===== src/rtl/accel_pkg.sv =====
// Shared constants for the accelerometer SPI reader: register map,
// power-up configuration table, read command and FSM states.
package accel_pkg;

  localparam logic [5:0] DATA_FORMAT = 6'h31;
  localparam logic [5:0] BW_RATE     = 6'h2C;
  localparam logic [5:0] INT_MAP     = 6'h2F;
  localparam logic [5:0] INT_ENABLE  = 6'h2E;
  localparam logic [5:0] POWER_CTL   = 6'h2D;
  localparam logic [5:0] DATAY0      = 6'h34;

  // R=1, MB=1 so DATAY0 and DATAY1 stream out in one frame
  localparam logic [7:0] READ_CMD = {1'b1, 1'b1, DATAY0};

  localparam int INIT_LEN = 5;

  typedef struct packed {
    logic [5:0] addr;
    logic [7:0] data;
  } init_entry_t;

  typedef enum logic [2:0] {
    ST_STARTUP,
    ST_INIT_XFER,
    ST_INIT_GAP,
    ST_IDLE,
    ST_READ_XFER,
    ST_UPDATE
  } state_t;

  // POWER_CTL goes last so the part only starts measuring once configured
  function automatic init_entry_t init_entry(input logic [2:0] idx);
    case (idx)
      3'd0:    init_entry = '{addr: DATA_FORMAT, data: 8'h00};
      3'd1:    init_entry = '{addr: BW_RATE,     data: 8'h0A};
      3'd2:    init_entry = '{addr: INT_MAP,     data: 8'h80};
      3'd3:    init_entry = '{addr: INT_ENABLE,  data: 8'h80};
      default: init_entry = '{addr: POWER_CTL,   data: 8'h08};
    endcase
  endfunction

endpackage


===== src/rtl/spi_xfer_engine.sv =====
// SPI mode-3 frame engine: shifts out nbytes of tx_word MSB-first, captures
// MISO into rx_word, and enforces CS setup/hold and the inter-frame gap.
module spi_xfer_engine #(
  parameter int SCLK_HALF = 25
) (
  input  logic        clk,
  input  logic        rst,
  input  logic        start,
  input  logic [1:0]  nbytes,
  input  logic [23:0] tx_word,
  input  logic        spi_miso,
  output logic        busy,
  output logic        done,
  output logic [23:0] rx_word,
  output logic        spi_cs_n,
  output logic        spi_sclk,
  output logic        spi_mosi
);

  localparam int DW = $clog2(SCLK_HALF);
  localparam logic [DW-1:0] DIV_END = DW'(SCLK_HALF - 1);

  logic [DW-1:0] div;
  logic [5:0]    hp;      // half-period index within the frame
  logic [5:0]    nbits2;  // 2 * bit count
  logic [23:0]   sh;

  // Half-periods 0..nbits2-1 carry SCLK edges (even = fall, odd = rise),
  // nbits2 releases CS, and two more half-periods form the CS-high gap.
  always_ff @(posedge clk or posedge rst) begin
    if (rst) begin
      busy     <= 1'b0;
      done     <= 1'b0;
      rx_word  <= '0;
      spi_cs_n <= 1'b1;
      spi_sclk <= 1'b1;
      spi_mosi <= 1'b1;
      div      <= '0;
      hp       <= '0;
      nbits2   <= '0;
      sh       <= '0;
    end else begin
      done <= 1'b0;
      if (!busy) begin
        if (start) begin
          busy     <= 1'b1;
          spi_cs_n <= 1'b0;
          spi_sclk <= 1'b1;
          sh       <= tx_word;
          nbits2   <= (nbytes == 2'd3) ? 6'd48 : 6'd32;
          rx_word  <= '0;
          div      <= '0;
          hp       <= '0;
        end
      end else if (div == DIV_END) begin
        div <= '0;
        hp  <= hp + 6'd1;
        if (hp < nbits2) begin
          if (!hp[0]) begin
            spi_sclk <= 1'b0;
            spi_mosi <= sh[23];
            sh       <= {sh[22:0], 1'b1};
          end else begin
            spi_sclk <= 1'b1;
            rx_word  <= {rx_word[22:0], spi_miso};
          end
        end else if (hp == nbits2) begin
          spi_cs_n <= 1'b1;
          spi_mosi <= 1'b1;
        end else if (hp == nbits2 + 6'd2) begin
          busy <= 1'b0;
          done <= 1'b1;
        end
      end else begin
        div <= div + 1'b1;
      end
    end
  end

endmodule


===== src/rtl/accel_spi_reader.sv =====
// Accelerometer front end: power-up wait, register init, then fixed-rate
// Y-axis polling producing a 10-bit sample and synchronized INT2.
module accel_spi_reader
  import accel_pkg::*;
#(
  parameter int SCLK_HALF      = 25,
  parameter int STARTUP_CYCLES = 100000,
  parameter int POLL_CYCLES    = 500000
) (
  input  logic       clk,
  input  logic       rst,
  input  logic       spi_miso,
  input  logic       int2_in,
  output logic       spi_cs_n,
  output logic       spi_sclk,
  output logic       spi_mosi,
  output logic [9:0] y_num,
  output logic       y_int2,
  output logic       y_valid,
  output logic       init_done
);

  localparam int SW = $clog2(STARTUP_CYCLES + 1);
  localparam int PW = $clog2(POLL_CYCLES + 1);
  localparam logic [SW-1:0] STARTUP_END = SW'(STARTUP_CYCLES - 1);
  localparam logic [PW-1:0] POLL_END    = PW'(POLL_CYCLES - 1);

  state_t      state;
  logic [SW-1:0] startup_cnt;
  logic [PW-1:0] poll_cnt;
  logic [2:0]  idx;
  logic        int2_meta;

  logic        xfer_start, xfer_busy, xfer_done;
  logic [1:0]  xfer_nbytes;
  logic [23:0] xfer_tx, xfer_rx;
  init_entry_t next_entry;

  logic startup_end, poll_end, init_last;
  logic unused_xfer;

  assign startup_end = (state == ST_STARTUP) && (startup_cnt == STARTUP_END);
  assign poll_end    = (poll_cnt == POLL_END);
  assign init_last   = (idx == 3'(INIT_LEN - 1));
  assign unused_xfer = ^{xfer_busy, xfer_rx[23:16], xfer_rx[7:2]};

  // Start is decoded on the same edge as the FSM transition so CS falls with
  // zero added latency; this keeps read starts exactly POLL_CYCLES apart.
  always_comb begin
    next_entry  = init_entry((state == ST_INIT_GAP) ? idx + 3'd1 : 3'd0);
    xfer_start  = 1'b0;
    xfer_nbytes = 2'd2;
    xfer_tx     = {next_entry.addr[5:0] & 6'h3F, next_entry.data, 8'hFF} | 24'h0;
    xfer_tx[23:22] = 2'b00;
    if (startup_end || (state == ST_INIT_GAP && !init_last)) begin
      xfer_start = 1'b1;
    end else if (state == ST_IDLE && poll_end) begin
      xfer_start  = 1'b1;
      xfer_nbytes = 2'd3;
      xfer_tx     = {READ_CMD, 16'hFFFF};
    end
  end

  spi_xfer_engine #(.SCLK_HALF(SCLK_HALF)) u_xfer (
    .clk      (clk),
    .rst      (rst),
    .start    (xfer_start),
    .nbytes   (xfer_nbytes),
    .tx_word  (xfer_tx),
    .spi_miso (spi_miso),
    .busy     (xfer_busy),
    .done     (xfer_done),
    .rx_word  (xfer_rx),
    .spi_cs_n (spi_cs_n),
    .spi_sclk (spi_sclk),
    .spi_mosi (spi_mosi)
  );

  always_ff @(posedge clk or posedge rst) begin
    if (rst) begin
      state       <= ST_STARTUP;
      startup_cnt <= '0;
      poll_cnt    <= '0;
      idx         <= '0;
      y_num       <= '0;
      y_valid     <= 1'b0;
      init_done   <= 1'b0;
    end else begin
      y_valid <= 1'b0;
      // poll timer free-runs through the read so the rate ignores frame length
      if (state == ST_IDLE || state == ST_READ_XFER || state == ST_UPDATE)
        poll_cnt <= poll_end ? '0 : poll_cnt + 1'b1;
      case (state)
        ST_STARTUP: begin
          if (startup_end) begin
            idx   <= '0;
            state <= ST_INIT_XFER;
          end else begin
            startup_cnt <= startup_cnt + 1'b1;
          end
        end
        ST_INIT_XFER: if (xfer_done) state <= ST_INIT_GAP;
        ST_INIT_GAP: begin
          if (init_last) begin
            init_done <= 1'b1;
            poll_cnt  <= '0;
            state     <= ST_IDLE;
          end else begin
            idx   <= idx + 3'd1;
            state <= ST_INIT_XFER;
          end
        end
        ST_IDLE: if (poll_end) state <= ST_READ_XFER;
        ST_READ_XFER: begin
          if (xfer_done) begin
            y_num   <= {xfer_rx[1:0], xfer_rx[15:8]};
            y_valid <= 1'b1;
            state   <= ST_UPDATE;
          end
        end
        ST_UPDATE: state <= ST_IDLE;
        default:   state <= ST_STARTUP;
      endcase
    end
  end

  always_ff @(posedge clk or posedge rst) begin
    if (rst) begin
      int2_meta <= 1'b0;
      y_int2    <= 1'b0;
    end else begin
      int2_meta <= int2_in;
      y_int2    <= int2_meta;
    end
  end

endmodule


===== config.mk =====
export PLATFORM = ihp-sg13g2
export DESIGN_NAME = accel_spi_reader
export DESIGN_NICKNAME = d
export VERILOG_FILES = /design/src/rtl/accel_pkg.sv /design/src/rtl/spi_xfer_engine.sv /design/src/rtl/accel_spi_reader.sv
export SDC_FILE = /design/constraint.sdc
export NUM_CORES = 1
export LEC_CHECK = 0
export BUFFER_PORTS_ARGS = -buffer_cell sg13g2_buf_2
export CORE_MARGIN = 25
export CORE_UTILIZATION = 55
export CTS_BUF_LIST = sg13g2_buf_4 sg13g2_buf_8 sg13g2_buf_16
export DETAILED_ROUTE_END_ITERATION = 12
export GPL_TIMING_DRIVEN = 0
export PLACE_DENSITY = 0.75
export SLEW_MARGIN = 25
export SYNTH_ARGS = -nofsm -noshare
export SYNTH_HDL_FRONTEND = slang
export SYNTH_HIERARCHICAL = 1
export SYNTH_SLANG_ARGS = --single-unit

===== constraint.sdc =====
create_clock -name clk -period 2.4 [get_ports clk]
set_input_delay 0.36 -clock clk [delete_from_list [all_inputs] [get_ports clk]]
set_output_delay 0.36 -clock clk [all_outputs]
set_load 0.05 [all_outputs]

===== ihp-sg13g2_excerpts/config.mk =====
# Excerpt of ihp-sg13g2/config.mk
# The design's config.mk overrides what is set with ?=.
export DONT_USE_CELLS += \
sg13g2_lgcp_1 \
sg13g2_sighold \
sg13g2_slgcp_1 \
sg13g2_dfrbp_2
export CORE_MARGIN ?= 17.5
export PLACE_DENSITY ?= 0.65
export MIN_ROUTING_LAYER    ?= Metal2
export MAX_ROUTING_LAYER    ?= Metal5

===== ihp-sg13g2_excerpts/tech.lef =====
# Excerpt of ihp-sg13g2/lef/sg13g2_tech.lef
LAYER Metal1
  TYPE ROUTING ;
  DIRECTION HORIZONTAL ;
  PITCH 0.42 ;
  WIDTH 0.16 ;
END Metal1
LAYER Metal2
  TYPE ROUTING ;
  DIRECTION VERTICAL ;
  PITCH 0.48 ;
  WIDTH 0.20 ;
END Metal2
LAYER Metal3
  TYPE ROUTING ;
  DIRECTION HORIZONTAL ;
  PITCH 0.42 ;
  WIDTH 0.20 ;
END Metal3
LAYER Metal4
  TYPE ROUTING ;
  DIRECTION VERTICAL ;
  PITCH 0.48 ;
  WIDTH 0.20 ;
END Metal4
LAYER Metal5
  TYPE ROUTING ;
  DIRECTION HORIZONTAL ;
  PITCH 0.42 ;
  WIDTH 0.20 ;
END Metal5
# Excerpt of ihp-sg13g2/lef/sg13g2_stdcell.lef
SITE CoreSite
  CLASS CORE ;
  SIZE 0.48 BY 3.78 ;
END CoreSite

===== ihp-sg13g2_excerpts/setRC.tcl =====
# Excerpt of ihp-sg13g2/setRC.tcl
# Resistance in kohm and capacitance in pF, per um of wire. Final timing uses extracted values instead.
set_layer_rc -layer Metal2 -resistance 2.53519E-03 -capacitance 1.69121E-04
set_layer_rc -layer Metal3 -resistance 1.54329E-03 -capacitance 1.82832E-04
set_layer_rc -layer Metal4 -resistance 6.31424E-04 -capacitance 1.66454E-04
set_layer_rc -layer Metal5 -resistance 6.84051E-04 -capacitance 8.57431E-05
set_wire_rc -signal -resistance 2.07259E-03 -capacitance 1.73072E-04
set_wire_rc -clock -resistance 2.48603E-03 -capacitance 1.44812E-04

===== ihp-sg13g2_excerpts/cells.lib =====
/* Parts of the Liberty data used for synthesis and timing (excerpt, values as in the source).
   Cells: for some kinds of gate, the type with the most total area after synthesis of run 1. Some
   cells of the worst setup path after layout of run 1 are included. Some of that path's arcs have
   their delay table, with only the index points near the path's slews and loads. Of an arc's
   conditions, only those that set its delay on the path are kept. The other tables are samples, cut
   to their first index points. Other cells, attributes and tables are omitted. */
/* ihp-sg13g2/lib/sg13g2_stdcell_typ_1p20V_25C.lib */
library (sg13g2_stdcell_typ_1p20V_25C) {
  delay_model : table_lookup;
  capacitive_load_unit (1,pf);
  leakage_power_unit : "1pW";
  time_unit : "1ns";
  voltage_unit : "1V";
  input_threshold_pct_fall : 50;
  input_threshold_pct_rise : 50;
  nom_temperature : 25;
  nom_voltage : 1.2;
  output_threshold_pct_fall : 50;
  output_threshold_pct_rise : 50;
  slew_lower_threshold_pct_fall : 20;
  slew_lower_threshold_pct_rise : 20;
  slew_upper_threshold_pct_fall : 80;
  slew_upper_threshold_pct_rise : 80;
  operating_conditions (sg13g2_stdcell_typ_1p20V_25C) {
    process : 1;
    temperature : 25;
    voltage : 1.2;
  }
  lu_table_template (TIMING_DELAY_7x7ds1) {
    variable_1 : input_net_transition;
    variable_2 : total_output_net_capacitance;
  }
  power_lut_template (passive_POWER_7x1ds1) {
    variable_1 : input_transition_time;
  }
  cell (sg13g2_a21oi_1) {
    area : 9.072;
    pin (Y) {
      direction : "output";
      function : "!((A1*A2)+B1)";
      max_capacitance : 0.3;
      timing () {
        related_pin : "B1";
        timing_sense : negative_unate;
        timing_type : combinational;
        when : "(A1 * !A2)";
        cell_fall (TIMING_DELAY_7x7ds1) {
          index_1 ("0.0966, 0.174");
          index_2 ("0.001, 0.0234");
          values ( \
            "0.0440485, 0.120523", \
            "0.0556424, 0.155019" \
          );
        }
      }
    }
    pin (A1) {
      direction : "input";
      capacitance : 0.00301392;
      rise_capacitance : 0.00298592;
      fall_capacitance : 0.00304192;
    }
    pin (A2) {
      direction : "input";
      capacitance : 0.00304949;
      rise_capacitance : 0.00309582;
      fall_capacitance : 0.00300316;
    }
    pin (B1) {
      direction : "input";
      capacitance : 0.00287829;
      rise_capacitance : 0.0029488;
      fall_capacitance : 0.00280779;
    }
  }
  cell (sg13g2_buf_1) {
    area : 7.2576;
    pin (X) {
      direction : "output";
      function : "A";
      max_capacitance : 0.3;
      timing () {
        related_pin : "A";
        timing_sense : positive_unate;
        timing_type : combinational;
        cell_rise (TIMING_DELAY_7x7ds1) {
          index_1 ("0.0186, 0.0966, 0.174, 0.3294");
          index_2 ("0.0234, 0.039");
          values ( \
            "0.115315, 0.158891", \
            "0.149228, 0.192875", \
            "0.170779, 0.214343", \
            "0.202704, 0.246186" \
          );
        }
      }
    }
    pin (A) {
      direction : "input";
      capacitance : 0.00226339;
      rise_capacitance : 0.00229273;
      fall_capacitance : 0.00223405;
    }
  }
  cell (sg13g2_dfrbpq_1) {
    area : 48.9888;
    cell_leakage_power : 510.516;
    pin (Q) {
      direction : "output";
      function : "IQ";
      max_capacitance : 0.3;
    }
    pin (CLK) {
      direction : "input";
      capacitance : 0.00276968;
      rise_capacitance : 0.00296935;
      fall_capacitance : 0.00253673;
      internal_power () {
        rise_power (passive_POWER_7x1ds1) {
          index_1 ("0.0186, 0.0966, 0.174");
          values ( \
            "0.0110468, 0.0106605, 0.0106869" \
          );
        }
      }
    }
    pin (D) {
      direction : "input";
      capacitance : 0.00141962;
      rise_capacitance : 0.00140953;
      fall_capacitance : 0.00142972;
    }
    pin (RESET_B) {
      direction : "input";
      capacitance : 0.00508666;
      rise_capacitance : 0.00509659;
      fall_capacitance : 0.00507838;
    }
    ff (IQ,IQN) {
      clear : "RESET_B'";
      clocked_on : "CLK";
      next_state : "D";
    }
  }
  cell (sg13g2_mux2_1) {
    area : 18.144;
    cell_leakage_power : 246.339;
    pin (X) {
      direction : "output";
      function : "(!S*A0)+(S*A1)";
      max_capacitance : 0.3;
      timing () {
        related_pin : "S";
        timing_sense : negative_unate;
        timing_type : combinational;
        when : "(A0 * !A1)";
        cell_fall (TIMING_DELAY_7x7ds1) {
          index_1 ("0.0966, 0.174, 0.3294");
          index_2 ("0.001, 0.0234");
          values ( \
            "0.171992, 0.237997", \
            "0.193266, 0.259153", \
            "0.223782, 0.289763" \
          );
        }
      }
    }
    pin (A0) {
      direction : "input";
      capacitance : 0.00278055;
      rise_capacitance : 0.00282301;
      fall_capacitance : 0.00273808;
    }
    pin (A1) {
      direction : "input";
      capacitance : 0.00288461;
      rise_capacitance : 0.0029269;
      fall_capacitance : 0.00284232;
    }
    pin (S) {
      direction : "input";
      capacitance : 0.00505031;
      rise_capacitance : 0.00509659;
      fall_capacitance : 0.00500403;
    }
  }
  cell (sg13g2_nand2b_2) {
    area : 14.5152;
    pin (Y) {
      direction : "output";
      function : "!(!A_N*B)";
      max_capacitance : 0.6;
      timing () {
        related_pin : "A_N";
        timing_sense : positive_unate;
        timing_type : combinational;
        cell_rise (TIMING_DELAY_7x7ds1) {
          index_1 ("0.0966, 0.174");
          index_2 ("0.001, 0.0468");
          values ( \
            "0.107314, 0.176272", \
            "0.133942, 0.204032" \
          );
        }
      }
    }
    pin (A_N) {
      direction : "input";
      capacitance : 0.00219968;
      rise_capacitance : 0.00223209;
      fall_capacitance : 0.00216728;
    }
    pin (B) {
      direction : "input";
      capacitance : 0.00561566;
      rise_capacitance : 0.00570838;
      fall_capacitance : 0.00552294;
    }
  }
  cell (sg13g2_nand3_1) {
    area : 9.072;
    cell_leakage_power : 87.1848;
    pin (Y) {
      direction : "output";
      function : "!(A*B*C)";
      max_capacitance : 0.3;
    }
    pin (A) {
      direction : "input";
      capacitance : 0.00287977;
      rise_capacitance : 0.00291574;
      fall_capacitance : 0.0028438;
    }
    pin (B) {
      direction : "input";
      capacitance : 0.00300949;
      rise_capacitance : 0.00311491;
      fall_capacitance : 0.00290407;
    }
    pin (C) {
      direction : "input";
      capacitance : 0.00297917;
      rise_capacitance : 0.00310025;
      fall_capacitance : 0.00285809;
    }
  }
  cell (sg13g2_nor2_1) {
    area : 7.2576;
    cell_leakage_power : 82.9235;
    pin (Y) {
      direction : "output";
      function : "!(A+B)";
      max_capacitance : 0.3;
    }
    pin (A) {
      direction : "input";
      capacitance : 0.00304068;
      rise_capacitance : 0.00301218;
      fall_capacitance : 0.00306918;
    }
    pin (B) {
      direction : "input";
      capacitance : 0.00291906;
      rise_capacitance : 0.00299277;
      fall_capacitance : 0.00284534;
    }
  }
  cell (sg13g2_nor4_2) {
    area : 21.7728;
    pin (Y) {
      direction : "output";
      function : "!(A+B+C+D)";
      max_capacitance : 0.6;
      timing () {
        related_pin : "D";
        timing_sense : negative_unate;
        timing_type : combinational;
        cell_rise (TIMING_DELAY_7x7ds1) {
          index_1 ("0.0186, 0.0966");
          index_2 ("0.001, 0.0468, 0.078");
          values ( \
            "0.0622659, 0.339914, 0.524625", \
            "0.0865372, 0.365531, 0.550956" \
          );
        }
      }
    }
    pin (A) {
      direction : "input";
      capacitance : 0.00575888;
      rise_capacitance : 0.00569235;
      fall_capacitance : 0.0058254;
    }
    pin (B) {
      direction : "input";
      capacitance : 0.00571716;
      rise_capacitance : 0.00569981;
      fall_capacitance : 0.0057345;
    }
    pin (C) {
      direction : "input";
      capacitance : 0.00567206;
      rise_capacitance : 0.00570015;
      fall_capacitance : 0.00564397;
    }
    pin (D) {
      direction : "input";
      capacitance : 0.00553397;
      rise_capacitance : 0.00571868;
      fall_capacitance : 0.00534926;
    }
  }
  cell (sg13g2_xor2_1) {
    area : 14.5152;
    cell_leakage_power : 184.817;
    pin (X) {
      direction : "output";
      function : "(A^B)";
      max_capacitance : 0.3;
    }
    pin (A) {
      direction : "input";
      capacitance : 0.00574527;
      rise_capacitance : 0.00581365;
      fall_capacitance : 0.00567688;
    }
    pin (B) {
      direction : "input";
      capacitance : 0.00513561;
      rise_capacitance : 0.00521677;
      fall_capacitance : 0.00505445;
    }
  }
}

## After elaboration in Yosys (flattened, before gate mapping)

Index checks and enable logic that the tools add are counted.

- Output and inout port bits: 16
- Register bits after elaboration: 118
- Bits of input ports: 4

- Muxes and demuxes: 63
- Reductions and logical operators: 24
- Magnitude comparators: 1
- Add/sub/neg operators: 6
- Bitwise operators: 2
- Eq/ne operators: 27

Operators by type and width:

| cell | number |
|---|---|
| two-way mux 24 bit | 7 |
| two-way mux 16 bit | 5 |
| two-way mux 19 bit | 4 |
| case mux 13 bit (4 select lines) | 1 |
| two-way mux 1 bit | 29 |
| two-way mux 3 bit | 7 |
| two-way mux 5 bit | 4 |
| inequality test 2 bit, second input constant | 10 |
| AND reduction 4 bit | 5 |
| adder 19 x 1 -> 19 bit, second input constant | 1 |
| == test 19 bit, second input constant | 1 |
| two-way mux 6 bit | 3 |
| case mux 3 bit (6 select lines) | 1 |
| adder 17 x 1 -> 17 bit, second input constant | 1 |
| == test 17 bit, second input constant | 1 |
| == test 3 x 2 -> 1 bit, second input constant | 4 |
| == test 6 bit | 2 |
| AND reduction 2 bit | 5 |
| == test 3 bit, second input constant | 3 |
| adder 6 x 1 -> 6 bit, second input constant | 1 |
| adder 6 x 2 -> 6 bit, second input constant | 1 |
| == test 3 x 1 -> 1 bit, second input constant | 2 |
| zero test 3 bit | 2 |
| < comparator 6 bit | 1 |
| other kinds (13) | 22 |

## Longest topological paths before layout

Gate-level depths: netlist of run 1.

- Word-level depth: 8
- Mapped depth: 11
- Mapped depth without buffers: 9

## Cells and area by module

The synthesis of run 1 kept the hierarchy.

By module, submodules not included:

| module | sequential area each (µm²) | instances | cells an instance | area each (µm²) |
|---|---|---|---|---|
| spi_xfer_engine | 3233.3 | 1 | 280 | 5898.5 |
| accel_spi_reader | 2743.4 | 1 | 259 | 4829.9 |

## Least setup slack after synthesis of run 1

OpenSTA, ideal clock, no wires.

- Path kind: reg2reg
- Start point: register poll_cnt[5]
- End point: register u_xfer.rx_word[12]
- Data arrival time: 1.698 ns
- Required time: 2.278 ns
- Library setup time: 0.122 ns
- Stages on the path, launching flop included: 11
- Clock period less this slack: 1.820 ns
- Slack: 0.580 ns
- Buffers on the path: 2
- Cells stage by stage: dfrbpq_1 or3_1 nor4_1 nand3_1 nor2_1 nand2b_1 nor2b_1 buf_1 buf_1 nor2b_1 mux2_1

- Word-level cells in the longest chain between the ends: 6

Ends and longest elaborated chain:

| element | RTL line | RTL |
|---|---|---|
| start, declared | accel_spi_reader.sv:30 | `logic [PW-1:0] poll_cnt;` |
| start signal, assigned | accel_spi_reader.sv:92 | `poll_cnt <= poll_end ? '0 : poll_cnt + 1'b1;` |
| == test 19 bit | accel_spi_reader.sv:43 | `assign poll_end = (poll_cnt == POLL_END);` |
| logical AND 1 bit | accel_spi_reader.sv:57 | `end else if (state == ST_IDLE && poll_end) begin` |
| two-way mux 1 bit | accel_spi_reader.sv:57 |  |
| two-way mux 1 bit | accel_spi_reader.sv:55 | `if (startup_end \|\| (state == ST_INIT_GAP && !init_last)) begin` |
| named net xfer_start | accel_spi_reader.sv:34 | `logic xfer_start, xfer_busy, xfer_done;` |
| nonzero test 2 bit (no line) | - |  |
| AND reduction 4 bit (no line) | - |  |
| end signal, assigned | spi_xfer_engine.sv:65 | `rx_word <= {rx_word[22:0], spi_miso};` |
| end, declared | spi_xfer_engine.sv:14 | `output logic [23:0] rx_word,` |

The timed path passes the listed nets, and every way through them passes these cells.
A chain may end at the register's enable or synchronous reset.

## Worst setup path after layout of run 1

- Start point: register poll_cnt[5]
- End point: register u_xfer.sh[5]

- Word-level cells in the longest chain between the ends: 6

Ends and longest elaborated chain:

| element | RTL line | RTL |
|---|---|---|
| == test 19 bit | accel_spi_reader.sv:43 |  |
| logical AND 1 bit | accel_spi_reader.sv:57 |  |
| two-way mux 1 bit | accel_spi_reader.sv:57 |  |
| two-way mux 1 bit | accel_spi_reader.sv:55 |  |
| named net xfer_start | accel_spi_reader.sv:34 |  |
| nonzero test 2 bit (no line) | - |  |
| AND reduction 4 bit (no line) | - |  |
| end signal, assigned | spi_xfer_engine.sv:49 | `sh <= tx_word;` |
| end signal, assigned | spi_xfer_engine.sv:62 | `sh <= {sh[22:0], 1'b1};` |
| end, declared | spi_xfer_engine.sv:26 | `logic [23:0] sh;` |

The timed path passes the listed nets, and every way through them passes these cells.

## Cells and area after synthesis of run 1, for the excerpt's cell types

Instances and area:

| cell type | number | total area (µm²) |
|---|---|---|
| dfrbpq_1 | 122 | 5976.6 |
| mux2_1 | 81 | 1469.7 |
| nor2_1 | 43 | 312.1 |
| xor2_1 | 19 | 275.8 |
| nand3_1 | 27 | 244.9 |
| a21oi_1 | 12 | 108.9 |
| buf_1 | 9 | 65.3 |
| types not in the excerpt (27) | 226 | 2275.1 |
| all cells | 539 | 10728.4 |

## Slew, load and delay along the final worst setup path of run 1

Extracted parasitics: loads include the wires, and delays are computed at the effective capacitance, not at the whole load.

- Path kind: reg2reg
- Launch clock arrival: 0.5416 ns

Arcs:

| cell type | pins | transitions | input wire delay (ns) | input transition (ns) | output load (pF) | arc delay (ns) |
|---|---|---|---|---|---|---|
| dfrbpq_1 | CLK->Q | rise->fall | 0.0000 | 0.0348 | 0.0227 | 0.2150 |
| or3_1 | A->X | fall->fall | 0.0002 | 0.0766 | 0.0073 | 0.1740 |
| nor4_2 | D->Y | fall->rise | 0.0001 | 0.0456 | 0.0141 | 0.1500 |
| nand3_1 | A->Y | rise->fall | 0.0002 | 0.1742 | 0.0045 | 0.1116 |
| nor2_1 | B->Y | fall->rise | 0.0000 | 0.0850 | 0.0064 | 0.0893 |
| buf_1 | A->X | rise->rise | 0.0001 | 0.0875 | 0.0263 | 0.1531 |
| buf_1 | A->X | rise->rise | 0.0006 | 0.1133 | 0.0252 | 0.1584 |
| nand2b_2 | A_N->Y | rise->rise | 0.0006 | 0.1091 | 0.0287 | 0.1530 |
| nor2b_1 | B_N->Y | rise->rise | 0.0006 | 0.0829 | 0.0098 | 0.1511 |
| a21oi_1 | B1->Y | rise->fall | 0.0001 | 0.1021 | 0.0036 | 0.0539 |
| a22oi_1 | B2->Y | fall->rise | 0.0000 | 0.0527 | 0.0102 | 0.1164 |
| buf_8 | A->X | rise->rise | 0.0001 | 0.1240 | 0.0551 | 0.1237 |
| buf_16 | A->X | rise->rise | 0.0008 | 0.0431 | 0.0200 | 0.0715 |
| buf_2 | A->X | rise->rise | 0.0004 | 0.0201 | 0.0551 | 0.1383 |
| mux2_1 | S->X | rise->fall | 0.0003 | 0.1186 | 0.0048 | 0.1893 |

- Data arrival time: 2.5946 ns
- Required time: 2.8242 ns
- Slack: 0.2295 ns

==> metrics.csv, run 1 <==
metric;value;unit
status;finished with violations;
failing checks;max-fanout violations;
pins over their slew limit;0;
Die X;185.6;microns
Cells after Synth;515;
max cap viols;0;
Initial Util;56.71;%
Setup TNS;0;ns
Clock Tree Root;buf_4;
DRC;0;
first-pass GRT wire length;27070;microns
Crit path top cell by count;buf_1;
vias in the first global route;4298;
crit path launch type;flop;
antenna cells;0;
Global Route Usage Sum;6.700;%
share of layout cells above drive strength 1;13.71;%
r2r startpoint;poll_cnt[5];
final hold violation count;0;
IO buf count;19;
Core ar.;0.01784;sq mm
Critical Path Fanout Max;8;
Final Critical Period;2.170;ns
Clock Latency Late Sink;0.55;ns
floorplan row count;35;
Fill cells;756;
Mapped Area;0.01012;sq mm
CP Data Arrival Time;2.59;ns
worst-path cell chain;or3_1, nor4_2, nand3_1, nor2_1, buf_1, buf_1, nand2b_2, nor2b_1, a21oi_1, a22oi_1, buf_8, buf_16, buf_2, mux2_1;
nets@finish;641;
RR Endpoint;u_xfer/sh[5];
delay-heaviest family, CP;simple AND/OR/NAND/NOR gates;
period utilization;90.44;%
total wire length;16340;microns
FF/Latch Area;0.005585;sq mm
worst rel slew slack;85.52;%
DRT iter0 DRCs;270;
YS warnings;4;
I/O pin count;20;
drt pass-1 iters;4;
GRT overflow;0;
Final setup viols;0;
Die Ht;185.6;microns
Worst Path Buf+Inv;5;
max frequency;460.7;MHz
CTS Buffer Depth;3;
largest net degree at the start of global routing;17;
Synth Area per Inst;19.65;sq um
DR vias;4160;
# Taps;0;
CP Capture Type;flop;
Hold Crit Depth;0;
critical path's largest stage delay;0.22;ns
DIE AREA;0.03446;sq mm
CTS tree;done;
Sink Count;114;
dpl hpwl;11180;microns
Detail Route Antenna Nets;0;
Area Overhead vs Synth;18.68;%
P per Cell Area;400.8;mW/mm^2
clk slew on worst S/H paths;0.04;ns
vias per cell;6.410;
placer congestion estimate;0.4607;
pins over their fanout limit;1;
Hold Crit Class;flop to flop;
Post-Route Utilization;67.30;%
Min-Delay Startpoint;int2_meta;
hold path endpoint;y_int2;
worst vdd ir;2.702;mV
cts bufs inserted;49;
slowest CP cell;dfrbpq_1;
H-Tree Level Count;5;
skew final;0.01476;ns
area occupied by multi-input gates;0.004130;sq mm
P_leak;459.2;nW
CP required;2.82;ns
Slew @ Worst Pin;0.3631;ns
R2R depth;14;
crit path kind;flop to flop;
r2r setup slk;0.23;ns
RSZ-0062 raised after global routing;no;
WL per Instance;25.18;microns
initial antenna violation count;0;
==> cell type report <==
type | instances | area share, %
Buffer | 18 | 2.357
Sequential cell | 114 | 46.50
Clock inverter | 14 | 0.6345
Timing Repair Buffer | 62 | 4.215
Inverter | 28 | 1.269
Clock buffer | 49 | 10.03
Multi-Input combinational cell | 354 | 34.39
Tie cell | 10 | 0.6043
==> layout by cell type (no fill, tap or decap) <==
master           n
a221oi_1         3
inv_1           42
nand4_1         19
xnor2_1         16
and4_1           2
a21oi_1         12
nor2_2           1
buf_1           48
nor2_1          43
nand3_1         27
nand2_1         31
a21o_1           5
nor3_1           7
and2_1           9
or4_1            1
a22oi_1          5
xor2_1          19
nor3_2           4
nor4_1           4
buf_4           34
nand2b_2         1
dfrbpq_1       114
buf_8            4
o21ai_1         18
or3_1            4
mux2_1          73
nand2_2          1
tiehi           10
nor2b_1         22
nor4_2           2
nand2b_1        11
a21oi_2          1
buf_2           23
dlygate4sd3_1    2
nand3b_1         2
or2_1            9
buf_16          18
and3_1           2
==> metal layers <==
metal	GRT usage, %	up-vias	wire length [microns]	share of wire (%)
Metal5	0	-	0	0
Metal4	0	0	436	2.7
Metal3	10.09	85	6888	42
Metal2	17.55	1964	9017	55
Metal1	-	2111	-	-
==> power breakdown <==
group	switching [mW]	total, mW	internal, mW
combinational	0.0320	0.0440	0.0119
clock	0.692	2.21	1.52
sequential	0.000859	2.56	2.55
==> worst max path at each step <==
stage                     from            end  slack, ns  cells after the start
6_report           poll_cnt[5]   u_xfer/sh[5]       0.23                     14
5_1_grt           poll_cnt[15]  u_xfer/sh[22]       0.03                     14
4_1_cts            poll_cnt[9]   u_xfer/sh[5]      0.003                     14
3_5_place_dp   startup_cnt[13]   u_xfer/sh[5]       0.04                     11
3_3_place_gp       poll_cnt[5]  u_xfer/sh[23]       0.13                     10
2_1_floorplan      poll_cnt[5]  u_xfer/sh[10]       0.59                     11
==> state kept, by name (all words and copies together), names as in the netlist, 2 cells and up <==
register and count:
idx 3, poll_cnt 19, startup_cnt 17, state 3
u_xfer/div 5, u_xfer/hp 6, u_xfer/nbits2 2, u_xfer/rx_word 16
u_xfer/sh 24, y_num 10
==> worst register-to-register path, stage by stage, from the launching register on <==
cell	delay, ns
dfrbpq_1	0.22
or3_1	0.17
nor4_2	0.15
nand3_1	0.11
nor2_1	0.09
buf_1	0.15
buf_1	0.16
nand2b_2	0.15
nor2b_1	0.15
a21oi_1	0.05
a22oi_1	0.12
buf_8	0.12
buf_16	0.07
buf_2	0.14
mux2_1	0.19
==> metrics by stage <==
stage	hold slack (ns)	instances	worst slack, ns	instance area (sq um)	power [mW]
global placement	0.1875	543	0.1276	10360	2.622
finish	0.2061	649	0.2295	12010	4.813
CTS	0.2056	645	0.003148	11940	4.831
floorplan	0.1836	524	0.5852	10180	2.610
detailed placement	0.1944	580	0.03532	10630	2.625
global route	0.2070	649	0.02710	12010	4.949
==> repair_timing <==
action	4_1_cts	5_1_grt
endpoints found under the setup margin	2	16
pin swaps	0	2
resized for setup	1	6
endpoints found under the hold margin	2	0
cloned	0	0
setup buffers	0	4
hold buffers	2	0
Power figures use the tool's default switching activity.
==> run 2: changes to the inputs <==
--- a/config.mk
+++ b/config.mk
@@ -5,7 +5,8 @@
 export SDC_FILE = /design/constraint.sdc
 export NUM_CORES = 1
 export LEC_CHECK = 0
-export BUFFER_PORTS_ARGS = -buffer_cell sg13g2_buf_2
+export ABC_AREA = 1
+export BUFFER_PORTS_ARGS = -buffer_cell sg13g2_buf_4
 export CORE_MARGIN = 25
 export CORE_UTILIZATION = 55
 export CTS_BUF_LIST = sg13g2_buf_4 sg13g2_buf_8 sg13g2_buf_16
==> constraint.sdc (replaced) <==
create_clock -name clk -period 2.4 [get_ports clk]
set_input_delay 0.24 -clock clk [delete_from_list [all_inputs] [get_ports clk]]
set_output_delay 0.24 -clock clk [all_outputs]
set_load 0.05 [all_outputs]
==> run 2 against run 1 <==
The flow still finishes with violations (max-fanout violations). Wire length grew 1.2%. Fmax grew 2.5%. Sequential power barely moved. Count of clock-buffer cells in the layout unchanged. Global-route usage up 0.22 points. Via count is 5.7% higher. Sequential cell count unchanged. Die area down 2.7%. Sequential share of layout area is 1.2 points higher. Critical path type unchanged. Clock power about the same. Hold slack got worse by 0.11 ns. Synthesized cell count rose by 16%. Critical endpoint is now u_xfer/sh[15].
==> metrics.csv, run 2 <==
metric;value;unit;change
status;finished with violations;;unchanged
failing checks;max-fanout violations;;unchanged
RSZ-0062 raised after global routing;no;;unchanged
sequential power share;53.1;%;about the same
post-placement worst setup slack;-0.07123;ns;was 0.03532 ns
largest net degree at the start of global routing;17;;unchanged
period utilization;88.21;%;was 90.44%
IO buf count;19;;unchanged
# Taps;0;;unchanged
worst rel slew slack;87.08;%;was 85.52%
net switching power;0.7069;mW;was 0.7245 mW
r2r startpoint;poll_cnt[6];;was poll_cnt[5]
placer congestion estimate;0.4698;;was 0.4607
clk slew on worst S/H paths;0.04;ns;about the same
CP required;2.80;ns;was 2.82 ns
top flop regs;u_xfer/sh x24, poll_cnt x19, startup_cnt x17;;unchanged
dpl hpwl;11640;microns;was 11,180 microns
cts bufs inserted;49;;unchanged
CP Capture Type;flop;;unchanged
Switching Fraction;14.81;%;was 15.05%
Largest Register;u_xfer/sh;;unchanged
max FFs per register;24;;unchanged
most common cell after layout, fill and taps aside;dfrbpq_1;;unchanged
YS warnings;4;;unchanged
DRT iter0 DRCs;338;;was 270
vias in the first global route;4560;;was 4,298
pins over their slew limit;0;;unchanged
Post-Route Utilization;68.77;%;was 67.30%
P_leak;423.7;nW;was 459.2 nW
Cells after Synth;598;;was 515
DP Cell Count;662;;was 580
Clock Tree Root;buf_4;;unchanged
WL per Instance;22.72;microns;was 25.18 microns
Area Overhead vs Synth;20.12;%;was 18.68%
Die X;183.1;microns;was 185.6 microns
nets@finish;720;;was 641
CP Data Arrival Time;2.51;ns;was 2.59 ns
DIE AREA;0.03353;sq mm;was 0.03446 sq mm
Power Total;4.772;mW;was 4.813 mW
initial antenna violation count;0;;unchanged
Mapped Area;0.009747;sq mm;was 0.01012 sq mm
H-Tree Level Count;5;;unchanged
most frequent cells in the layout;114 x dfrbpq_1, 106 x nand2_1, 89 x o21ai_1, 76 x inv_1, 61 x buf_4;;was 114 x dfrbpq_1, 73 x mux2_1, 48 x buf_1, 43 x nor2_1, 42 x inv_1
floorplan row count;34;;was 35
Hold Crit Class;primary input to async pin;;was flop to flop
R2R depth;16;;was 14
Die Ht;183.1;microns;was 185.6 microns
P per Cell Area;407.5;mW/mm^2;was 400.8 mW/mm^2
max frequency;472.3;MHz;was 460.7 MHz
Global Route Usage Sum;6.919;%;was 6.700%
GR Util Metal4;0.3998;%;was 0%
Post-Layout Inst Area;0.01171;sq mm;was 0.01201 sq mm
fin cells;728;;was 649
Sink Count;114;;unchanged
final hold violation count;0;;unchanged
total wire length;16540;microns;was 16,340 microns
drt pass-1 iters;4;;unchanged
Clock power frac;46.0;%;about the same
Hold WS;0.09391;ns;was 0.2061 ns
CTS tree;done;;unchanged
I/O pin count;20;;unchanged
Final Critical Period;2.117;ns;was 2.170 ns
skew final;0.01554;ns;was 0.01476 ns
Metal3 Use GR;10.28;%;was 10.09%
Clock Latency Late Sink;0.55;ns;about the same
r2r setup slk;0.28;ns;was 0.23 ns
CTS Buffer Depth;3;;unchanged
routed length on Metal2;9112;microns;was 9017 microns
combinational share of power;0.9;%;about the same
internal power;4.064;mW;was 4.088 mW
crit path kind;flop to flop;;unchanged
Metal2 global-route usage;17.90;%;was 17.55%
worst vdd ir;5.525;mV;was 2.702 mV
DRC;0;;unchanged
Slew @ Worst Pin;0.3240;ns;was 0.3631 ns
Critical Path Fanout Max;8;;unchanged
placed inst area;0.01035;sq mm;was 0.01063 sq mm
Initial Util;57.25;%;was 56.71%
max cap viols;0;;unchanged
vias per cell;6.041;;was 6.410
Setup TNS;0;ns;unchanged
WL Metal4;774;microns;was 436 microns
share of layout cells above drive strength 1;13.32;%;was 13.71%
DR vias;4398;;was 4,160
crit path launch type;flop;;unchanged
GRT overflow;0;;unchanged
Worst Slack Setup Final;0.2829;ns;was 0.2295 ns
GR peak layer;Metal2;;unchanged
Detail Route Antenna Nets;0;;unchanged
Final setup viols;0;;unchanged
Synth Area per Inst;16.30;sq um;was 19.65 sq um
pins over their fanout limit;1;;unchanged
first-pass GRT wire length;27640;microns;was 27,070 microns
WL Metal3;6653;microns;was 6888 microns
Core ar.;0.01703;sq mm;was 0.01784 sq mm
RR Endpoint;u_xfer/sh[15];;was u_xfer/sh[5]
antenna cells;0;;unchanged
-- run 2: worst max path at each step --
stage	slack, ns	endpoint	startpoint
4_1_cts	0.06	u_xfer/sh[15]	poll_cnt[10]
5_1_grt	0.02	u_xfer/sh[15]	poll_cnt[10]
3_3_place_gp	0.18	u_xfer/sh[23]	poll_cnt[10]
6_report	0.28	u_xfer/sh[15]	poll_cnt[6]
3_5_place_dp	-0.07	u_xfer/sh[7]	poll_cnt[10]
2_1_floorplan	0.79	u_xfer/sh[5]	poll_cnt[6]
-- run 2: power by group through the flow --
stage	Sequential, mW	Clock, mW	Combinational (mW)
final	2.53	2.19	0.0441
after CTS	2.53	2.21	0.0445
after detailed placement	2.56	0	0.0416
after global placement	2.57	0	0.0337
after global routing	2.53	2.32	0.0492
after floorplan	2.56	0	0.0227
-- run 2: worst max-delay path: stages, from the launching register on --
cell and delay (ns):
dfrbpq_1 0.19, inv_1 0.05, nand4_1 0.12, nor4_1 0.15, nand3_1 0.17, nor2_2 0.11, buf_4 0.14, nor2_1 0.06
nand2b_1 0.09, nand2_2 0.11, nand2_2 0.09, nand3_1 0.14, buf_4 0.11, buf_2 0.12, buf_4 0.10, buf_2 0.12
o21ai_1 0.12
-- run 2: layout make-up --
class	count	area, sq um
sequential	114	5585
fill	736	5318
multi-input combinational	395	3587
clock buffer	49	1205
timing repair buffer	58	591.5
inverter	65	366.5
buffer	23	225.0
clock inverter	14	76.20
tie	10	72.58
-- run 2: what timing repair did --
item                       CTS  global route
hold buffers                 2             0
setup endpoints to repair   17            17
pin swaps                    1             3
setup buffers                1             0
resized for setup            2             8
hold endpoints to repair     2             0
-- run 2: routing by layer --
layer / vias up / share of wire [%]
Metal2: 1990 / 55
Metal1: 2281 / -
Metal4: 0 / 4.7
Metal5: - / 0
Metal3: 127 / 40
==> run 3: changes to the inputs <==
--- a/config.mk
+++ b/config.mk
@@ -13,6 +13,7 @@
 export DETAILED_ROUTE_END_ITERATION = 12
 export GPL_TIMING_DRIVEN = 0
 export PLACE_DENSITY = 0.75
+export RECOVER_POWER = 50
 export SLEW_MARGIN = 25
 export SYNTH_ARGS = -nofsm -noshare
 export SYNTH_HDL_FRONTEND = slang
==> run 3 against run 2 <==
The flow still finishes with violations (max-fanout violations). First-iteration DRC count down 2.4%. Fmax hardly changed. Critical path depth stayed put. Via count rose by 0.16%. Die area unchanged. Final cell count stayed put. Final area fell by 0.19%. Sequential cell count unchanged. Register-to-register slack about the same. Sequential power about the same. Clock power hardly changed. Largest cell class unchanged. Highest routed layer unchanged.
==> metrics.csv, run 3 (synthesis results as in run 2) <==
metric;value;unit;change
Initial Util;57.25;%;unchanged
fin cells;728;;unchanged
nets@finish;720;;unchanged
Fill cells;739;;was 736
DP Cell Count;662;;unchanged
hold path endpoint;y_int2;;
worst rel slew slack;87.08;%;about the same
DRT iter0 DRCs;330;;was 338
initial antenna violation count;0;;unchanged
placer congestion estimate;0.4698;;unchanged
Die Ht;183.1;microns;unchanged
Largest Register;u_xfer/sh;;unchanged
# Taps;0;;unchanged
max frequency;472.1;MHz;was 472.3 MHz
Hold WS;0.2226;ns;was 0.09391 ns
RSZ-0062 raised after global routing;no;;unchanged
sequential power share;53.1;%;about the same
r2r startpoint;poll_cnt[6];;unchanged
combinational share of power;0.9;%;about the same
dpl hpwl;11640;microns;unchanged
cts bufs inserted;49;;unchanged
Final Critical Period;2.118;ns;was 2.117 ns
vias per cell;6.051;;was 6.041
R2R depth;16;;unchanged
skew final;0.01554;ns;about the same
Clock Latency Late Sink;0.55;ns;about the same
H-Tree Level Count;5;;unchanged
total wire length;16550;microns;was 16,540 microns
Min-Delay Startpoint;int2_meta;;
period utilization;88.25;%;was 88.21%
pins over their slew limit;0;;unchanged
Critical Path Fanout Max;8;;unchanged
RR Endpoint;u_xfer/sh[15];;unchanged
CP required;2.80;ns;about the same
failing checks;max-fanout violations;;unchanged
CP Capture Type;flop;;unchanged
Switching Fraction;14.83;%;was 14.81%
largest net degree at the start of global routing;17;;unchanged
Hold Crit Depth;0;;
P per Cell Area;408.3;mW/mm^2;was 407.5 mW/mm^2
Clock power frac;46.0;%;about the same
Slew @ Worst Pin;0.3241;ns;was 0.3240 ns
IO buf count;19;;unchanged
vias in the first global route;4560;;unchanged
GRT overflow;0;;unchanged
Die X;183.1;microns;unchanged
most common cell after layout, fill and taps aside;dfrbpq_1;;unchanged
internal power;4.064;mW;about the same
clk slew on worst S/H paths;0.04;ns;about the same
Detail Route Antenna Nets;0;;unchanged
most frequent cells in the layout;114 x dfrbpq_1, 106 x nand2_1, 89 x o21ai_1, 76 x inv_1, 56 x buf_4;;was 114 x dfrbpq_1, 106 x nand2_1, 89 x o21ai_1, 76 x inv_1, 61 x buf_4
I/O pin count;20;;unchanged
P_leak;423.9;nW;was 423.7 nW
pins over their fanout limit;1;;unchanged
crit path kind;flop to flop;;unchanged
final hold violation count;0;;unchanged
WL per Instance;22.73;microns;was 22.72 microns
CTS tree;done;;unchanged
Final setup viols;0;;unchanged
placed inst area;0.01035;sq mm;unchanged
top flop regs;u_xfer/sh x24, poll_cnt x19, startup_cnt x17;;unchanged
Core ar.;0.01703;sq mm;unchanged
worst vdd ir;5.525;mV;about the same
Area Overhead vs Synth;19.90;%;was 20.12%
DIE AREA;0.03353;sq mm;unchanged
status;finished with violations;;unchanged
net switching power;0.7076;mW;was 0.7069 mW
DRC;0;;unchanged
CP Data Arrival Time;2.51;ns;about the same
Hold Crit Class;flop to flop;;was primary input to async pin
share of layout cells above drive strength 1;12.64;%;was 13.32%
antenna cells;0;;unchanged
Global Route Usage Sum;6.919;%;unchanged
r2r setup slk;0.28;ns;about the same
drt pass-1 iters;4;;unchanged
max FFs per register;24;;unchanged
max cap viols;0;;unchanged
first-pass GRT wire length;27640;microns;unchanged
crit path launch type;flop;;unchanged
DR vias;4405;;was 4,398
Sink Count;114;;unchanged
Post-Layout Inst Area;0.01169;sq mm;was 0.01171 sq mm
Clock Tree Root;buf_4;;unchanged
floorplan row count;34;;unchanged
CTS Buffer Depth;3;;unchanged
-- run 3: metal layers --
layer / vias up / routed length (microns) / GRT usage (%)
Metal5: - / 0 / 0
Metal4: 0 / 669 / 0.3998
Metal2: 2009 / 9210 / 17.90
Metal1: 2281 / - / -
Metal3: 115 / 6668 / 10.28
-- run 3: stage by stage --
stage          setup TNS [ns]  setup WS (ns)  power, mW  utilization, %
2_1_floorplan               0         0.7908      2.587               -
4_1_cts                     0        0.06245      4.783           68.57
3_3_place_gp                0         0.1824      2.599           59.25
5_1_grt                     0        0.02170      4.902           68.64
3_5_place_dp          -0.8971       -0.07123      2.602           60.78
6_report                    0         0.2819      4.772           68.64
-- run 3: final cells by class --
type | count | area (sq um) | area share, %
buffer | 23 | 225.0 | 1.925
multi-input combinational | 395 | 3587 | 30.69
tie | 10 | 72.58 | 0.6210
clock buffer | 49 | 1205 | 10.31
clock inverter | 14 | 76.20 | 0.6521
timing repair buffer | 58 | 569.7 | 4.875
inverter | 65 | 366.5 | 3.136
sequential | 114 | 5585 | 47.79
-- run 3: worst max-delay path by stage --
stage | from | cells past startpoint | endpoint | slack [ns]
global placement | poll_cnt[10] | 13 | u_xfer/sh[23] | 0.18
floorplan | poll_cnt[6] | 13 | u_xfer/sh[5] | 0.79
global route | poll_cnt[10] | 16 | u_xfer/sh[15] | 0.02
detailed placement | poll_cnt[10] | 16 | u_xfer/sh[7] | -0.07
CTS | poll_cnt[10] | 16 | u_xfer/sh[15] | 0.06
finish | poll_cnt[6] | 16 | u_xfer/sh[15] | 0.28
-- run 3: power by group through the flow --
stage | Combinational, mW | Sequential (mW) | Clock [mW]
after floorplan | 0.0227 | 2.56 | 0
after global placement | 0.0337 | 2.57 | 0
after detailed placement | 0.0416 | 2.56 | 0
after CTS | 0.0445 | 2.53 | 2.21
after global routing | 0.0483 | 2.53 | 2.32
final | 0.0432 | 2.53 | 2.19
-- run 3: critical path, cell delays in order (launching register included) --
cell	delay (ns)
dfrbpq_1	0.19
inv_1	0.05
nand4_1	0.12
nor4_1	0.15
nand3_1	0.17
nor2_2	0.11
buf_4	0.14
nor2_1	0.06
nand2b_1	0.09
nand2_2	0.11
nand2_2	0.09
nand3_1	0.14
buf_4	0.11
buf_2	0.12
buf_4	0.10
buf_2	0.12
o21ai_1	0.12
-- run 3: repair_timing --
action / CTS / global route
setup buffers: 1 / 0
setup endpoints to repair: 17 / 17
pin swaps: 1 / 3
hold endpoints to repair: 2 / 0
gates resized for setup: 2 / 8
hold buffers: 2 / 0
